This run uses the ASAP7 PDK with modified .lib files. The gates' delay, capacitance and power values were changed, so the results differ from those of the original ASAP7. The other PDK files (.lef, .gds, wire RC) are unchanged.

**src/rtl/md_pad6.sv**
```systemverilog
// md_pad6: controller-side responder for one Mega Drive I/O port.
// Answers the console's TH-select protocol as a 6-button pad (or a plain
// 3-button pad when six_btn_en=0). All pin levels are active-low; bit 6
// echoes the effective TH level. The board merges pad_data with the
// console drive per bit, so bits the console drives are computed but ignored.
module md_pad6 #(
  parameter int TIMEOUT = 80000,
  parameter int TMR_W   = 17
) (
  input  logic        MCLK,
  input  logic        reset,
  input  logic [6:0]  pa_o,
  input  logic [6:0]  pa_d,
  input  logic [11:0] buttons,
  input  logic        six_btn_en,
  output logic [6:0]  pad_data,
  output logic [2:0]  phase
);

  localparam logic [TMR_W-1:0] TMR_LAST = TMR_W'(TIMEOUT - 1);

  logic             th;
  logic             th_q;
  logic             th_prev;
  logic             fall;
  logic             rise;
  logic [TMR_W-1:0] tmr;
  logic [TMR_W-1:0] tmr_nxt;
  logic [2:0]       phase_nxt;
  logic [6:0]       pad_nxt;
  logic [11:0]      nb;
  logic             unused_ok;

  // An undriven TH line is pulled high on the board.
  assign th   = pa_d[6] ? 1'b1 : pa_o[6];
  assign fall = th_prev & ~th_q;
  assign rise = ~th_prev & th_q;
  assign nb   = ~buttons;

  // Only TH matters to the pad; the other console pins are don't-care here.
  assign unused_ok = &{1'b0, pa_o[5:0], pa_d[5:0]};

  // Phase counter and inactivity timer; an edge beats a simultaneous timeout.
  always_comb begin
    tmr_nxt   = tmr + TMR_W'(1);
    phase_nxt = phase;
    if (fall || rise) begin
      tmr_nxt = '0;
    end else if (tmr == TMR_LAST) begin
      tmr_nxt = '0;
    end
    if (!six_btn_en) begin
      phase_nxt = 3'd0;
    end else if (fall) begin
      phase_nxt = (phase == 3'd4) ? 3'd4 : phase + 3'd1;
    end else if (rise) begin
      phase_nxt = phase;
    end else if (tmr == TMR_LAST) begin
      phase_nxt = 3'd0;
    end
  end

  // Pin pattern selected by the current TH level and the updated phase.
  always_comb begin
    pad_nxt = 7'h7F;
    if (th_q) begin
      if (phase_nxt == 3'd3) begin
        pad_nxt = {1'b1, nb[6], nb[5], nb[11], nb[8], nb[9], nb[10]};
      end else begin
        pad_nxt = {1'b1, nb[6], nb[5], nb[3], nb[2], nb[1], nb[0]};
      end
    end else begin
      case (phase_nxt)
        3'd3:    pad_nxt = {1'b0, nb[7], nb[4], 4'b0000};
        3'd4:    pad_nxt = {1'b0, nb[7], nb[4], 4'b1111};
        default: pad_nxt = {1'b0, nb[7], nb[4], 2'b00, nb[1], nb[0]};
      endcase
    end
  end

  // State registers: TH sampling, edge history, phase, timer, output pins.
  always_ff @(posedge MCLK) begin
    if (reset) begin
      th_q     <= 1'b1;
      th_prev  <= 1'b1;
      phase    <= 3'd0;
      tmr      <= '0;
      pad_data <= 7'h7F;
    end else begin
      th_q     <= th;
      th_prev  <= th_q;
      phase    <= phase_nxt;
      tmr      <= tmr_nxt;
      pad_data <= pad_nxt;
    end
  end

endmodule

```
**config.mk**
```make
export PLATFORM = asap7
export DESIGN_NAME = md_pad6
export DESIGN_NICKNAME = d
export VERILOG_FILES = /design/src/rtl/md_pad6.sv
export SDC_FILE = /design/constraint.sdc
export NUM_CORES = 1
export LEC_CHECK = 0
export BUFFER_PORTS_ARGS = -buffer_cell BUFx4_ASAP7_75t_R
export CAP_MARGIN = 15
export CORE_UTILIZATION = 35
export CORNER = TC
export DETAILED_ROUTE_END_ITERATION = 8
export GPL_TIMING_DRIVEN = 0
export PLACE_DENSITY = 0.64
export SETUP_SLACK_MARGIN = 10.0
export SYNTH_ARGS = -nofsm -noshare
export SYNTH_HDL_FRONTEND = slang
export SYNTH_SLANG_ARGS = --single-unit
export TC_NLDM_LIB_FILES = /design/modified/asap7sc7p5t_AO_RVT_TT_nldm_211120.lib /design/modified/asap7sc7p5t_INVBUF_RVT_TT_nldm_220122.lib /design/modified/asap7sc7p5t_OA_RVT_TT_nldm_211120.lib /design/modified/asap7sc7p5t_SIMPLE_RVT_TT_nldm_211120.lib /design/modified/asap7sc7p5t_SEQ_RVT_TT_nldm_220123.lib
export TNS_END_PERCENT = 100
```
**constraint.sdc**
```tcl
# times in ps, capacitances in fF
create_clock -name MCLK -period 574 [get_ports MCLK]
set_input_delay 0 -clock MCLK [delete_from_list [all_inputs] [get_ports MCLK]]
set_output_delay 0 -clock MCLK [all_outputs]
set_load 2 [all_outputs]
```
**asap7_excerpts/config.mk**
```make
# From asap7/config.mk (excerpt)
# A value set with ?= is a default, which the design's own settings replace.
export DONT_USE_CELLS          = *x1p*_ASAP7* *xp*_ASAP7*
export DONT_USE_CELLS          += SDF* ICG*
export PLACE_DENSITY ?= 0.60
export MIN_ROUTING_LAYER       ?= M2
export MIN_CLK_ROUTING_LAYER   ?= M4
export MAX_ROUTING_LAYER       ?= M7
```
**asap7_excerpts/tech.lef**
```lef
# From asap7/lef/asap7_tech_1x_201209.lef (excerpt)
LAYER M2
  TYPE ROUTING ;
  DIRECTION HORIZONTAL ;
  WIDTH 0.018 ;
  PITCH 0.045 0.036 ;
END M2
LAYER M3
  TYPE ROUTING ;
  DIRECTION VERTICAL ;
  PITCH 0.036 ;
  WIDTH 0.018 ;
END M3
LAYER M4
  TYPE ROUTING ;
  DIRECTION HORIZONTAL ;
  PITCH 0.048 ;
  WIDTH 0.024 ;
END M4
LAYER M5
  TYPE ROUTING ;
  DIRECTION VERTICAL ;
  PITCH 0.048 ;
  WIDTH 0.024 ;
END M5
LAYER M6
  TYPE ROUTING ;
  DIRECTION HORIZONTAL ;
  PITCH 0.064 ;
  WIDTH 0.032 ;
END M6
LAYER M7
  TYPE ROUTING ;
  DIRECTION VERTICAL ;
  PITCH 0.064 ;
  WIDTH 0.032 ;
  TYPE ROUTING ;
  DIRECTION VERTICAL ;
END M7
# From asap7/lef/asap7sc7p5t_28_R_1x_220121a.lef (excerpt)
SITE asap7sc7p5t
  CLASS CORE ;
  SIZE 0.054 BY 0.270 ;
END asap7sc7p5t
```
**asap7_excerpts/setRC.tcl**
```tcl
# From asap7/setRC.tcl (excerpt)
# kohm/um and fF/um, for estimates until the routed wires are extracted.
set_layer_rc -layer M2 -resistance 4.62311E-02 -capacitance 1.84542E-01
set_layer_rc -layer M3 -resistance 3.63251E-02 -capacitance 1.53955E-01
set_layer_rc -layer M4 -resistance 2.03083E-02 -capacitance 1.89434E-01
set_layer_rc -layer M5 -resistance 1.93005E-02 -capacitance 1.71593E-01
set_layer_rc -layer M6 -resistance 1.18619E-02 -capacitance 1.76146E-01
set_layer_rc -layer M7 -resistance 1.25311E-02 -capacitance 1.47030E-01
set_wire_rc -signal -resistance 3.23151E-02 -capacitance 1.73323E-01
set_wire_rc -clock -resistance 5.13971E-02 -capacitance 1.44549E-01
```
**asap7_excerpts/modified/cells.lib**
```liberty
/* Modified .lib (not the original ASAP7 values) */
/* An excerpt, not the whole library; the values are the modified ones that the flow read. Cells:
   for some kinds of gate, the type with the most total area after synthesis of the first run. Some
   cells of the worst setup path after synthesis of the first run are included. Some of that path's
   arcs have their delay table, with only the index points near the path's slews and loads. Of an
   arc's conditions, only those that set its delay on the path are kept. Further tables are
   examples, with their first few index points only. All files have the units and conditions of the
   first. Everything else is left out. */
/* /design/modified/asap7sc7p5t_AO_RVT_TT_nldm_211120.lib (modified) */
library (asap7sc7p5t_AO_RVT_TT_nldm_211120) {
  delay_model : table_lookup;
  capacitive_load_unit (1,ff);
  leakage_power_unit : "1pW";
  time_unit : "1ps";
  voltage_unit : "1V";
  nom_voltage : 0.7;
  lu_table_template (delay_template_7x7_x1) {
    variable_1 : input_net_transition;
    variable_2 : total_output_net_capacitance;
  }
  cell (AO221x2_ASAP7_75t_R) {
    area : 0.16038;
    pin (Y) {
      direction : output;
      function : "(A1 * A2) + (B1 * B2) + (C)";
      max_capacitance : 92.16;
      timing () {
        related_pin : "A1";
        timing_sense : positive_unate;
        timing_type : combinational;
        when : "(A2 * !B1 * !B2 * !C)";
        cell_rise (delay_template_7x7_x1) {
          index_1 ("20, 40, 80");
          index_2 ("1.44, 2.88");
          values ( \
            "29.0602, 32.4612", \
            "34.4862, 37.8399", \
            "43.4401, 46.924" \
          );
        }
      }
    }
    pin (A1) {
      direction : input;
      capacitance : 0.584474;
    }
    pin (A2) {
      direction : input;
      capacitance : 0.542046;
    }
    pin (B1) {
      direction : input;
      capacitance : 0.641773;
    }
    pin (B2) {
      direction : input;
      capacitance : 0.601048;
    }
    pin (C) {
      direction : input;
      capacitance : 0.596791;
    }
  }
  cell (AO31x2_ASAP7_75t_R) {
    area : 0.23328;
    leakage_power () {
      value : 175.606;
    }
    pin (Y) {
      direction : output;
      function : "(A1 * A2 * A3) + (B)";
      max_capacitance : 92.16;
    }
    pin (A1) {
      direction : input;
      capacitance : 1.37337;
    }
    pin (A2) {
      direction : input;
      capacitance : 1.27837;
    }
    pin (A3) {
      direction : input;
      capacitance : 1.26561;
    }
    pin (B) {
      direction : input;
      capacitance : 1.1306;
    }
  }
}
/* /design/modified/asap7sc7p5t_INVBUF_RVT_TT_nldm_220122.lib (modified) */
library (asap7sc7p5t_INVBUF_RVT_TT_nldm_211120) {
  lu_table_template (delay_template_7x7_x1) {
    variable_1 : input_net_transition;
    variable_2 : total_output_net_capacitance;
  }
  cell (BUFx2_ASAP7_75t_R) {
    area : 0.0729;
    leakage_power () {
      value : 98.2267;
    }
    pin (Y) {
      direction : output;
      function : "A";
      max_capacitance : 92.16;
    }
    pin (A) {
      direction : input;
      capacitance : 0.635792;
    }
  }
  cell (BUFx6f_ASAP7_75t_R) {
    area : 0.1458;
    pin (Y) {
      direction : output;
      function : "A";
      max_capacitance : 184.32;
      timing () {
        related_pin : "A";
        timing_sense : positive_unate;
        timing_type : combinational;
        cell_fall (delay_template_7x7_x1) {
          index_1 ("10, 20, 40");
          index_2 ("2.88, 5.76");
          values ( \
            "20.3387, 22.9266", \
            "24.4495, 27.0007", \
            "31.3648, 34.0426" \
          );
        }
      }
    }
    pin (A) {
      direction : input;
      capacitance : 1.43142;
    }
  }
  cell (INVx1_ASAP7_75t_R) {
    area : 0.04374;
    leakage_power () {
      value : 41.9502;
    }
    pin (Y) {
      direction : output;
      function : "!A";
      max_capacitance : 46.08;
      timing () {
        related_pin : "A";
        timing_sense : negative_unate;
        timing_type : combinational;
        cell_rise (delay_template_7x7_x1) {
          index_1 ("5, 10, 20");
          index_2 ("0.72, 1.44");
          values ( \
            "5.59479, 7.97141", \
            "7.04648, 9.40888", \
            "9.39049, 12.3676" \
          );
        }
      }
    }
    pin (A) {
      direction : input;
      capacitance : 0.793508;
    }
  }
}
/* /design/modified/asap7sc7p5t_OA_RVT_TT_nldm_211120.lib (modified) */
library (asap7sc7p5t_OA_RVT_TT_nldm_211120) {
  lu_table_template (delay_template_7x7_x1) {
    variable_1 : input_net_transition;
    variable_2 : total_output_net_capacitance;
  }
  cell (OAI21x1_ASAP7_75t_R) {
    area : 0.11664;
    leakage_power () {
      value : 166.701;
    }
    pin (Y) {
      direction : output;
      function : "(!A1 * !A2) + (!B)";
      max_capacitance : 46.08;
      timing () {
        related_pin : "A1";
        timing_sense : negative_unate;
        timing_type : combinational;
        cell_rise (delay_template_7x7_x1) {
          index_1 ("20, 40, 80");
          index_2 ("0.72, 1.44, 2.88");
          values ( \
            "17.3944, 20.9067, 27.5318", \
            "22.612, 27.2478, 35.1387", \
            "29.744, 35.839, 46.3483" \
          );
        }
      }
    }
    pin (A1) {
      direction : input;
      capacitance : 1.17914;
    }
    pin (A2) {
      direction : input;
      capacitance : 1.00965;
    }
    pin (B) {
      direction : input;
      capacitance : 1.32573;
    }
  }
}
/* /design/modified/asap7sc7p5t_SIMPLE_RVT_TT_nldm_211120.lib (modified) */
library (asap7sc7p5t_SIMPLE_RVT_TT_nldm_211120) {
  lu_table_template (delay_template_7x7_x1) {
    variable_1 : input_net_transition;
    variable_2 : total_output_net_capacitance;
  }
  power_lut_template (power_template_7x7_x1) {
    variable_1 : input_transition_time;
    variable_2 : total_output_net_capacitance;
  }
  cell (AND3x1_ASAP7_75t_R) {
    area : 0.08748;
    leakage_power () {
      value : 106.806;
    }
    pin (Y) {
      direction : output;
      function : "(A * B * C)";
      max_capacitance : 46.08;
      timing () {
        related_pin : "A";
        timing_sense : positive_unate;
        timing_type : combinational;
        cell_rise (delay_template_7x7_x1) {
          index_1 ("5, 10");
          index_2 ("0.72, 1.44, 2.88");
          values ( \
            "21.2461, 24.915, 31.1896", \
            "22.503, 26.2178, 32.4203" \
          );
        }
      }
      internal_power () {
        related_pin : "C";
        rise_power (power_template_7x7_x1) {
          index_1 ("5, 10, 20");
          index_2 ("0.72, 1.44, 2.88");
          values ( \
            "0.101919, 0.106365, 0.111143", \
            "0.0985673, 0.102809, 0.107617", \
            "0.0936263, 0.0974752, 0.099863" \
          );
        }
      }
    }
    pin (A) {
      direction : input;
      capacitance : 0.831555;
    }
    pin (B) {
      direction : input;
      capacitance : 0.779751;
    }
    pin (C) {
      direction : input;
      capacitance : 0.778729;
    }
  }
  cell (NAND2x1_ASAP7_75t_R) {
    area : 0.08748;
    leakage_power () {
      value : 84.849;
    }
    pin (Y) {
      direction : output;
      function : "(!A) + (!B)";
      max_capacitance : 46.08;
      timing () {
        related_pin : "A";
        timing_sense : negative_unate;
        timing_type : combinational;
        cell_rise (delay_template_7x7_x1) {
          index_1 ("5, 10, 20");
          index_2 ("0.72, 1.44, 2.88");
          values ( \
            "10.0658, 12.9411, 18.5491", \
            "11.7297, 14.6994, 20.2887", \
            "15.2782, 18.1919, 23.8505" \
          );
        }
      }
      internal_power () {
        related_pin : "B";
        rise_power (power_template_7x7_x1) {
          index_1 ("5, 10");
          index_2 ("0.72, 1.44, 2.88");
          values ( \
            "0.149299, 0.155238, 0.160048", \
            "0.143426, 0.148079, 0.153461" \
          );
        }
      }
    }
    pin (A) {
      direction : input;
      capacitance : 1.22783;
    }
    pin (B) {
      direction : input;
      capacitance : 1.22801;
    }
  }
  cell (NOR2x1_ASAP7_75t_R) {
    area : 0.08748;
    leakage_power () {
      value : 112.426;
    }
    pin (Y) {
      direction : output;
      function : "(!A * !B)";
      max_capacitance : 46.08;
      timing () {
        related_pin : "A";
        timing_sense : negative_unate;
        timing_type : combinational;
        cell_rise (delay_template_7x7_x1) {
          index_1 ("5, 10");
          index_2 ("0.72, 1.44");
          values ( \
            "9.59102, 12.4904", \
            "11.1448, 14.0671" \
          );
        }
      }
    }
    pin (A) {
      direction : input;
      capacitance : 1.1816;
    }
    pin (B) {
      direction : input;
      capacitance : 1.20027;
    }
  }
  cell (OR2x2_ASAP7_75t_R) {
    area : 0.08748;
    pin (Y) {
      direction : output;
      function : "(A) + (B)";
      max_capacitance : 92.16;
      timing () {
        related_pin : "B";
        timing_sense : positive_unate;
        timing_type : combinational;
        cell_fall (delay_template_7x7_x1) {
          index_1 ("10, 20");
          index_2 ("1.44, 2.88, 5.76");
          values ( \
            "24.3397, 27.7977, 33.5491", \
            "27.5949, 31.0536, 36.8098" \
          );
        }
      }
    }
    pin (A) {
      direction : input;
      capacitance : 0.532053;
    }
    pin (B) {
      direction : input;
      capacitance : 0.546802;
    }
  }
  cell (OR3x1_ASAP7_75t_R) {
    area : 0.08748;
    leakage_power () {
      value : 98.7865;
    }
    pin (Y) {
      direction : output;
      function : "(A) + (B) + (C)";
      max_capacitance : 46.08;
    }
    pin (A) {
      direction : input;
      capacitance : 0.621084;
    }
    pin (B) {
      direction : input;
      capacitance : 0.580715;
    }
    pin (C) {
      direction : input;
      capacitance : 0.581015;
    }
  }
  cell (XOR2x2_ASAP7_75t_R) {
    area : 0.16038;
    leakage_power () {
      value : 174.685;
    }
    pin (Y) {
      direction : output;
      function : "(A * !B) + (!A * B)";
      max_capacitance : 92.16;
      timing () {
        related_pin : "A";
        timing_sense : positive_unate;
        timing_type : combinational;
        when : "!B";
        cell_rise (delay_template_7x7_x1) {
          index_1 ("5, 10");
          index_2 ("1.44, 2.88, 5.76");
          values ( \
            "16.5741, 19.385, 24.2024", \
            "17.442, 20.251, 25.0683" \
          );
        }
      }
    }
    pin (A) {
      direction : input;
      capacitance : 1.2155;
    }
    pin (B) {
      direction : input;
      capacitance : 1.28308;
    }
  }
}
/* /design/modified/asap7sc7p5t_SEQ_RVT_TT_nldm_220123.lib (modified) */
library (asap7sc7p5t_SEQ_RVT_TT_nldm_220123) {
  lu_table_template (delay_template_7x7) {
    variable_1 : input_net_transition;
    variable_2 : total_output_net_capacitance;
  }
  power_lut_template (passive_power_template_7x1) {
    variable_1 : input_transition_time;
  }
  cell (DFFHQNx1_ASAP7_75t_R) {
    area : 0.2916;
    leakage_power () {
      value : 165.411;
    }
    pin (QN) {
      direction : output;
      function : "IQN";
      max_capacitance : 46.08;
      timing () {
        related_pin : "CLK";
        timing_sense : non_unate;
        timing_type : rising_edge;
        cell_fall (delay_template_7x7) {
          index_1 ("5, 10");
          index_2 ("2.88, 5.76, 11.52");
          values ( \
            "51.8715, 62.8067, 80.9625", \
            "53.4011, 64.3366, 82.4879" \
          );
        }
      }
    }
    pin (CLK) {
      direction : input;
      capacitance : 0.455747;
      internal_power () {
        when : "(!D * !QN)";
        fall_power (passive_power_template_7x1) {
          index_1 ("5, 10");
          values ( \
            "0.447593, 0.444916" \
          );
        }
      }
    }
    pin (D) {
      direction : input;
      capacitance : 0.536469;
    }
    ff (IQN,IQNN) {
      clocked_on : "CLK";
      next_state : "!D";
    }
  }
}
```
The following results are with the modified .lib, not the original.
# Cells and area after synthesis of the first run, for the excerpt's cell types
[synth_cell_usage] cell_type="DFFHQNx1" count=28 area_um2=8.165
[synth_cell_usage] cell_type="AND3x1" count=16 area_um2=1.400
[synth_cell_usage] cell_type="NAND2x1" count=15 area_um2=1.312
[synth_cell_usage] cell_type="OR3x1" count=10 area_um2=0.875
[synth_cell_usage] cell_type="INVx1" count=19 area_um2=0.831
[synth_cell_usage] cell_type="AO31x2" count=3 area_um2=0.700
[synth_cell_usage] cell_type="AO221x2" count=4 area_um2=0.642
[synth_cell_usage] cell_type="XOR2x2" count=4 area_um2=0.642
[synth_cell_usage] cell_type="NOR2x1" count=7 area_um2=0.612
[synth_cell_usage] cell_type="OAI21x1" count=4 area_um2=0.467
[synth_cell_usage] cell_type="BUFx2" count=4 area_um2=0.292
[synth_cell_usage] cell_type="BUFx6f" count=2 area_um2=0.292
[synth_cell_usage] cell_type="OR2x2" count=3 area_um2=0.262
[synth_cell_usage] cell_type="other types (18)" count=44 area_um2=5.190
[synth_cell_usage] cell_type="all cells" count=163 area_um2=21.680

# Worst setup path after synthesis of the first run, arc by arc
# Ideal clock, no wire load.
[synth_path_start] path_type="flip-flop to flip-flop" launch_clk_at_ps=0.0
[synth_path_arcs] cell_type="DFFHQNx1" arc="CLK -> QN" edge_in_out="rise -> fall" input_slew_ps=0.0 fanout=5 output_load_fF=4.37 arc_delay_ps=56.0
[synth_path_arcs] cell_type="OR5x1" arc="A -> Y" edge_in_out="fall -> fall" input_slew_ps=39.0 fanout=1 output_load_fF=1.43 arc_delay_ps=49.6
[synth_path_arcs] cell_type="BUFx6f" arc="A -> Y" edge_in_out="fall -> fall" input_slew_ps=21.9 fanout=6 output_load_fF=5.37 arc_delay_ps=27.3
[synth_path_arcs] cell_type="OR2x2" arc="B -> Y" edge_in_out="fall -> fall" input_slew_ps=12.7 fanout=1 output_load_fF=1.43 arc_delay_ps=25.2
[synth_path_arcs] cell_type="BUFx6f" arc="A -> Y" edge_in_out="fall -> fall" input_slew_ps=11.3 fanout=8 output_load_fF=5.18 arc_delay_ps=22.9
[synth_path_arcs] cell_type="OR4x2" arc="B -> Y" edge_in_out="fall -> fall" input_slew_ps=12.2 fanout=5 output_load_fF=4.84 arc_delay_ps=54.9
[synth_path_arcs] cell_type="OAI21x1" arc="A1 -> Y" edge_in_out="fall -> rise" input_slew_ps=29.7 fanout=4 output_load_fF=2.30 arc_delay_ps=28.3
[synth_path_arcs] cell_type="AO221x2" arc="A1 -> Y" edge_in_out="rise -> rise" input_slew_ps=36.3 fanout=1 output_load_fF=0.54 arc_delay_ps=31.4
[synth_capture] t_arrival_ps=295.7 required_time_ps=557.4 path_slack_ps=261.7

The following results are with the modified .lib, not the original.
==> results of run 1 <==
## sequential cells by signal, indices dropped and copies added, names as in the netlist
register,count
pad_data,7
phase,3
th_q,1
tmr,17
## synthesized netlist by cell type, types with 2 or more instances
master    number  share of area (%)
XOR2x2         4                3.0
OR2x2          3                1.2
XNOR2x2        3                2.2
AND5x1         2                1.1
DFFHQNx1      28                 38
OR2x4          3                1.6
OAI21x1        4                2.2
NAND2x1       15                6.1
OR4x2          3                1.6
NOR3x1         2                1.5
BUFx6f         2                1.3
OR4x1          6                2.8
AND4x1         3                1.4
INVx1         19                3.8
AND2x2         8                3.2
AO32x1         2                1.1
AND3x1        16                6.5
NOR2x1         7                2.8
AO21x1         3                1.2
OR3x1         10                4.0
OR5x1          2                1.1
AO221x2        4                3.0
BUFx2          4                1.3
AO31x2         3                3.2
## layer usage
metal | up-vias | share of wire, % | track usage, % | routed length (µm)
M5 | 0 | 4.6 | 2.110 | 18
M6 | 0 | 0 | 0 | 0
M3 | 61 | 48 | 10.13 | 187
M4 | 17 | 5.4 | 0.9921 | 21
M1 | 678 | - | - | -
M7 | - | 0 | 0 | 0
M2 | 858 | 42 | 11.26 | 164
## worst paths after layout
path	end	start	slack, ps	cells past startpoint
max	pad_data[0]$_SDFF_PP1_	tmr[0]$_SDFF_PP0_	216	8
min	pad_data[3]$_SDFF_PP1_	buttons[3]	3	5
min reg2reg	tmr[4]$_SDFF_PP0_	tmr[4]$_SDFF_PP0_	61	2
max reg2reg	pad_data[0]$_SDFF_PP1_	tmr[0]$_SDFF_PP0_	216	8
## cell families (layout without fill, tap and decap cells)
family	Yosys count	count (layout)	share of synthesized area (%)
buf+inv	25	79	6.523
xor+xnor	7	7	5.178
flops	28	28	37.66
compound gates	20	20	13.79
simple gates	83	83	36.85
## critical path: stages, from the launching register on
cell and delay, ps:
DFFHQNx1 71, OR5x1 51, BUFx6f 28, OR2x2 26, BUFx6f 23, OR4x2 58
OAI21x1 33, AO221x2 33, BUFx2 19
## through the flow
step	utilization (%)	area (µm²)	hold WS, ps
6_report	47.29	27.99	2.605
5_1_grt	47.29	27.99	0.01124
4_1_cts	47.29	27.99	0.8398
3_5_place_dp	43.87	25.97	35.63
3_3_place_gp	43.87	25.97	35.20
2_1_floorplan	-	21.68	2.696
## report_power, final
| part | switching [µW] | internal [µW] | total, µW |
|---|---|---|---|
| logic | 7.23 | 9.52 | 16.8 |
| registers | 1.22 | 45.7 | 47.0 |
| clock network | 17.5 | 6.12 | 23.6 |
## final cells by class
type                    count  area (µm²)  area share [%]
plain buffers               6      0.5832           2.083
clock buffers               3      0.2187          0.7813
clock inverters             1     0.05832          0.2083
inverters                  19      0.8311           2.969
multi-input cells         110       12.10           43.23
flip-flops and latches     28       8.165           29.17
well taps                  56       1.633           5.833
repair buffers             50       4.403           15.73
==> metrics.yaml, run 1 <==
pwr:
  p_leak_uw: 0.02158
  power_uw: 87.36
  peakVddDrop_mv: 0.8361
  powerDensity_mw_per_mm2: 3121
clocking:
  post-cts-setup-buffers: 0
  clk_latency_ps: 63
  cts.sinks: 28
  cts_resized: 0
  cts_max_level: 1
  cts_buffers: 3
  ctsRootBufferMaster: "BUFx2"
  cts_tree: "built"
  clk_pin_slew_ps: 58
  cts_buffer_depth: 2
  cts_hold_buf: 24
floorplan:
  dieArea_um2: 97.42
  pin_count: 39
  fp.dieW_um: 9.870
  fp.dieH_um: 9.870
  row_count: 28
  start_util_pct: 36.62
  core_um2: 59.19
cells_and_area:
  mostFrequentLayoutCells: "BUFx2, DFFHQNx1, BUFx4"
  drive_gt1_share_pct: 44.70
  final_common_cell: "BUFx2"
  fillers: 305
  num_antenna_cells: 0
  layout.nets: 247
  stdcell_count: 273
  area_delta_synth_final_pct: 29.12
synthesis:
  syn-cell-area_um2: 21.68
  synth-seq-cells: 28
  syn_avg_cell_area_um2: 0.1330
  netlist-cell-type-count: 31
  yosysWarnings: 1
  seq_area_frac_synth_pct: 37.66
  syn-num-nets: 192
  synthArstFlopShare_pct: 0
  syn_inst: 163
  synth_flop_cell: "DFFHQNx1"
setup_path:
  critPathRequiredTime_ps: 625
  cp_max_fo: 8
  arrival_ps: 408
  critPathLaunchType: "flip-flop"
  crit_type: "reg2reg"
  crit_path_end_kind: "flip-flop"
place:
  place.gp.congestion: 0.5566
  dp_slack_ps: 243.3
  hpwl_um: 290.5
  dp.cells: 245
  io_buffer_count: 26
drt:
  firstDrtPassIters: 4
  wire_per_inst_um: 1.436
  wl_um: 392
  drt-initial-drc-count: 31
  drc: 0
  vias: 1614
  drtAntennaViolNets: 0
  vias_per_cell: 5.912
sta:
  finalSetupViolations: 0
  setup_ws_ps: 216.2
  worstMarginPinSlew_ps: 79.52
  finalHoldViolCount: 0
  fin_crit_ps: 357.8
  finalCritPeriodShare_pct: 62.33
  tns_ps: 0
  clock_skew_ps: 8.148
  maxSlewHeadroom_pct: 75.15
  rsz0062_at_grt: "false"
  maxSlewViolCount: 0
  fmax_mhz: 2795
global_route:
  grt_pass1_vias: 1523
  grt.overflow.total: 0
  grt_pass1_wl_um: 659
  grt_max_degree: 17
  grtUsageTotal_pct: 5.042
status:
  status: "finished, final reports clean"
min_path:
  hp-class: "in2reg"
run:
  maxCapViolCount: 0
(Power assumes the default switching activity.)
==> inputs of run 2 (changes only) <==
- clock period: 574 -> 340 ps (I/O delays scaled with it)
The following results are with the modified .lib, not the original.
==> run 2 against run 1 <==
Critical path depth shrank 1. Final cell count grew 2.9%. Sequential cell count is the same. Register-to-register slack lost 190 ps. Critical endpoint is now pad_data[3]$_SDFF_PP1_. Via count grew 2.2%. Highest routed layer unchanged. Maximum frequency grew 15%.
==> metrics.yaml, run 2 (synthesis gave the netlist of run 1 again) <==
status:
  status: "finished, final reports clean"
cells_and_area:
  num_antenna_cells: 0  # unchanged
  multi_input_area_um2: 12.10  # unchanged
  drive_gt1_share_pct: 46.67  # +2.0 points
  final_common_cell: "BUFx2"
  layout.nets: 255  # +3.2%
  seqCellArea_um2: 8.165  # unchanged
  area_delta_synth_final_pct: 32.35
  largest_register_ffs: 17  # unchanged
  top_register: "tmr"
  mostFrequentLayoutCells: "BUFx2, DFFHQNx1, BUFx4"
  stdcell_count: 281  # +2.9%
  top_regs: "tmr: 17 flops, pad_data: 7 flops, phase: 3 flops"
  fillers: 305  # unchanged
drt:
  vias: 1650  # +2.2%
  wire_per_inst_um: 1.399  # -2.6%
  dr_wl_m3_um: 189  # +1.1%
  wl_um: 393  # +0.26%
  drtAntennaViolNets: 0  # unchanged
  firstDrtPassIters: 4  # unchanged
  vias_per_cell: 5.872  # -0.68%
  routedLengthm2_um: 161  # -1.8%
  drt-initial-drc-count: 35  # +13%
  wl_m4_um: 23  # +9.5%
  drc: 0  # unchanged
global_route:
  grtUsageTotal_pct: 5.101  # +0.058 points
  grt_pass1_wl_um: 669  # +1.5%
  grt_max_degree: 17  # unchanged
  grt.overflow.total: 0  # unchanged
  grt_pass1_vias: 1557  # +2.2%
setup_path:
  cp_slowest_cell: "DFFHQNx1"
  slowest_delay_ps: 57  # -14 ps
  critPathLaunchType: "flip-flop"
  path_cells: "OR5x1 -> BUFx6f -> OR2x2 -> BUFx6f -> OR4x2 -> OAI21x1 -> AO221x2"
  cp_max_fo: 8  # unchanged
  crit_type: "reg2reg"
  timing.critical_path.mode_cell: "BUFx6f"
  crit_path_end_kind: "flip-flop"
  critPathRequiredTime_ps: 391  # -234 ps
  arrival_ps: 362  # -46 ps
clocking:
  clk_latency_ps: 63  # about the same
  clk_pin_slew_ps: 58  # about the same
  cts.sinks: 28  # unchanged
  cts_tree: "built"
  ctsRootBufferMaster: "BUFx2"
  cts_resized: 0  # unchanged
  cts_buffers: 3  # unchanged
  cts_buffer_depth: 2  # unchanged
  cts_max_level: 1  # unchanged
min_path:
  hp-class: "in2reg"
sta:
  fin_crit_ps: 311.6  # -46.21 ps
  fmax_mhz: 3210  # +15%
  worstMarginPinSlew_ps: 80.66  # +1.146 ps
  finalSetupViolations: 0  # unchanged
  rsz0062_at_grt: "false"
  maxSlewViolCount: 0  # unchanged
  tns_ps: 0  # unchanged
  finalHoldViolCount: 0  # unchanged
  maxSlewHeadroom_pct: 74.79  # -0.36 points
  finalCritPeriodShare_pct: 91.64  # +29 points
  clock_skew_ps: 8.035  # -0.1136 ps
pwr:
  peakVddDrop_mv: 1.413  # +69%
  p_leak_uw: 0.02266  # +5.0%
  power.internal_uw: 104.6  # +71%
  switchingPower_uw: 44.26  # +70%
  powerDensity_mw_per_mm2: 5190  # +66%
  combPwrFrac_pct: 20.5  # +1.3 points
  power_frac_seq_pct: 52.7  # -1.0 points
  switching_share_pct: 29.72  # about the same
  clock_power_share_pct: 26.9  # -0.2 points
place:
  hpwl_um: 290.5  # unchanged
  place.gp.congestion: 0.5566  # unchanged
  io_buffer_count: 26  # unchanged
  dp.cells: 245  # unchanged
floorplan:
  core_um2: 59.19  # unchanged
  pin_count: 39  # unchanged
  start_util_pct: 36.62  # unchanged
  row_count: 28  # unchanged
  dieArea_um2: 97.42  # unchanged
  fp.dieW_um: 9.870  # unchanged
  fp.dieH_um: 9.870  # unchanged
run:
  maxCapViolCount: 0  # unchanged
## run 2: cell type report
type,count,share of cell area (%)
clock inverter,1,0.2033
tap,56,5.691
timing repair buffer,58,17.78
clock buffer,3,0.7622
sequential,28,28.46
multi-input combinational,110,42.17
inverter,19,2.896
buffer,6,2.033
## run 2: worst paths after layout
check        cells after the start  slack (ps)         startpoint                     end
min                              5           2         buttons[3]  pad_data[3]$_SDFF_PP1_
max                              7          28  tmr[3]$_SDFF_PP0_  pad_data[3]$_SDFF_PP1_
min reg2reg                      2          62  tmr[6]$_SDFF_PP0_       tmr[6]$_SDFF_PP0_
max reg2reg                      7          28  tmr[3]$_SDFF_PP0_  pad_data[3]$_SDFF_PP1_
## run 2: per-stage QoR
stage | util, % | hold slack (ps) | power (µW) | setup slack [ps] | cell area (µm²)
floorplan | - | 2.696 | 96.26 | 27.69 | 21.68
global placement | 43.87 | 35.20 | 106.2 | 10.02 | 25.97
detailed placement | 43.87 | 35.63 | 106.2 | 9.261 | 25.97
CTS | 47.88 | 0.8398 | 150.2 | 10.68 | 28.34
global route | 48.47 | 0.01131 | 154.0 | 19.93 | 28.69
finish | 48.47 | 2.465 | 148.9 | 28.43 | 28.69
## run 2: layer usage
metal	global-route usage, %	share of wire [%]	vias up
M3	10.36	48	79
M4	0.9921	5.9	19
M2	11.29	41	858
M1	-	-	694
M6	0	0	0
M5	2.110	4.8	0
M7	0	0	-
## run 2: what timing repair did
action,in CTS,in global routing
endpoints found under the hold margin,11,0
hold buffers,24,0
setup buffers,4,4
pin swaps,0,2
setup endpoints to repair,4,4
## run 2: power groups by stage
stage,registers [µW],logic [µW],clock network [µW]
2_1_floorplan,82.5,13.8,0
6_report,78.4,30.5,40.0
3_5_place_dp,82.7,23.5,0
5_1_grt,78.6,31.9,43.5
4_1_cts,78.4,30.6,41.2
3_3_place_gp,82.6,23.5,0
## run 2: worst max-delay path: cells and delay by family (launching register included)
kind	cells	cell delay [ps]
buf+inv	2	51
compound gates	2	61
simple gates	3	127
flops	1	57
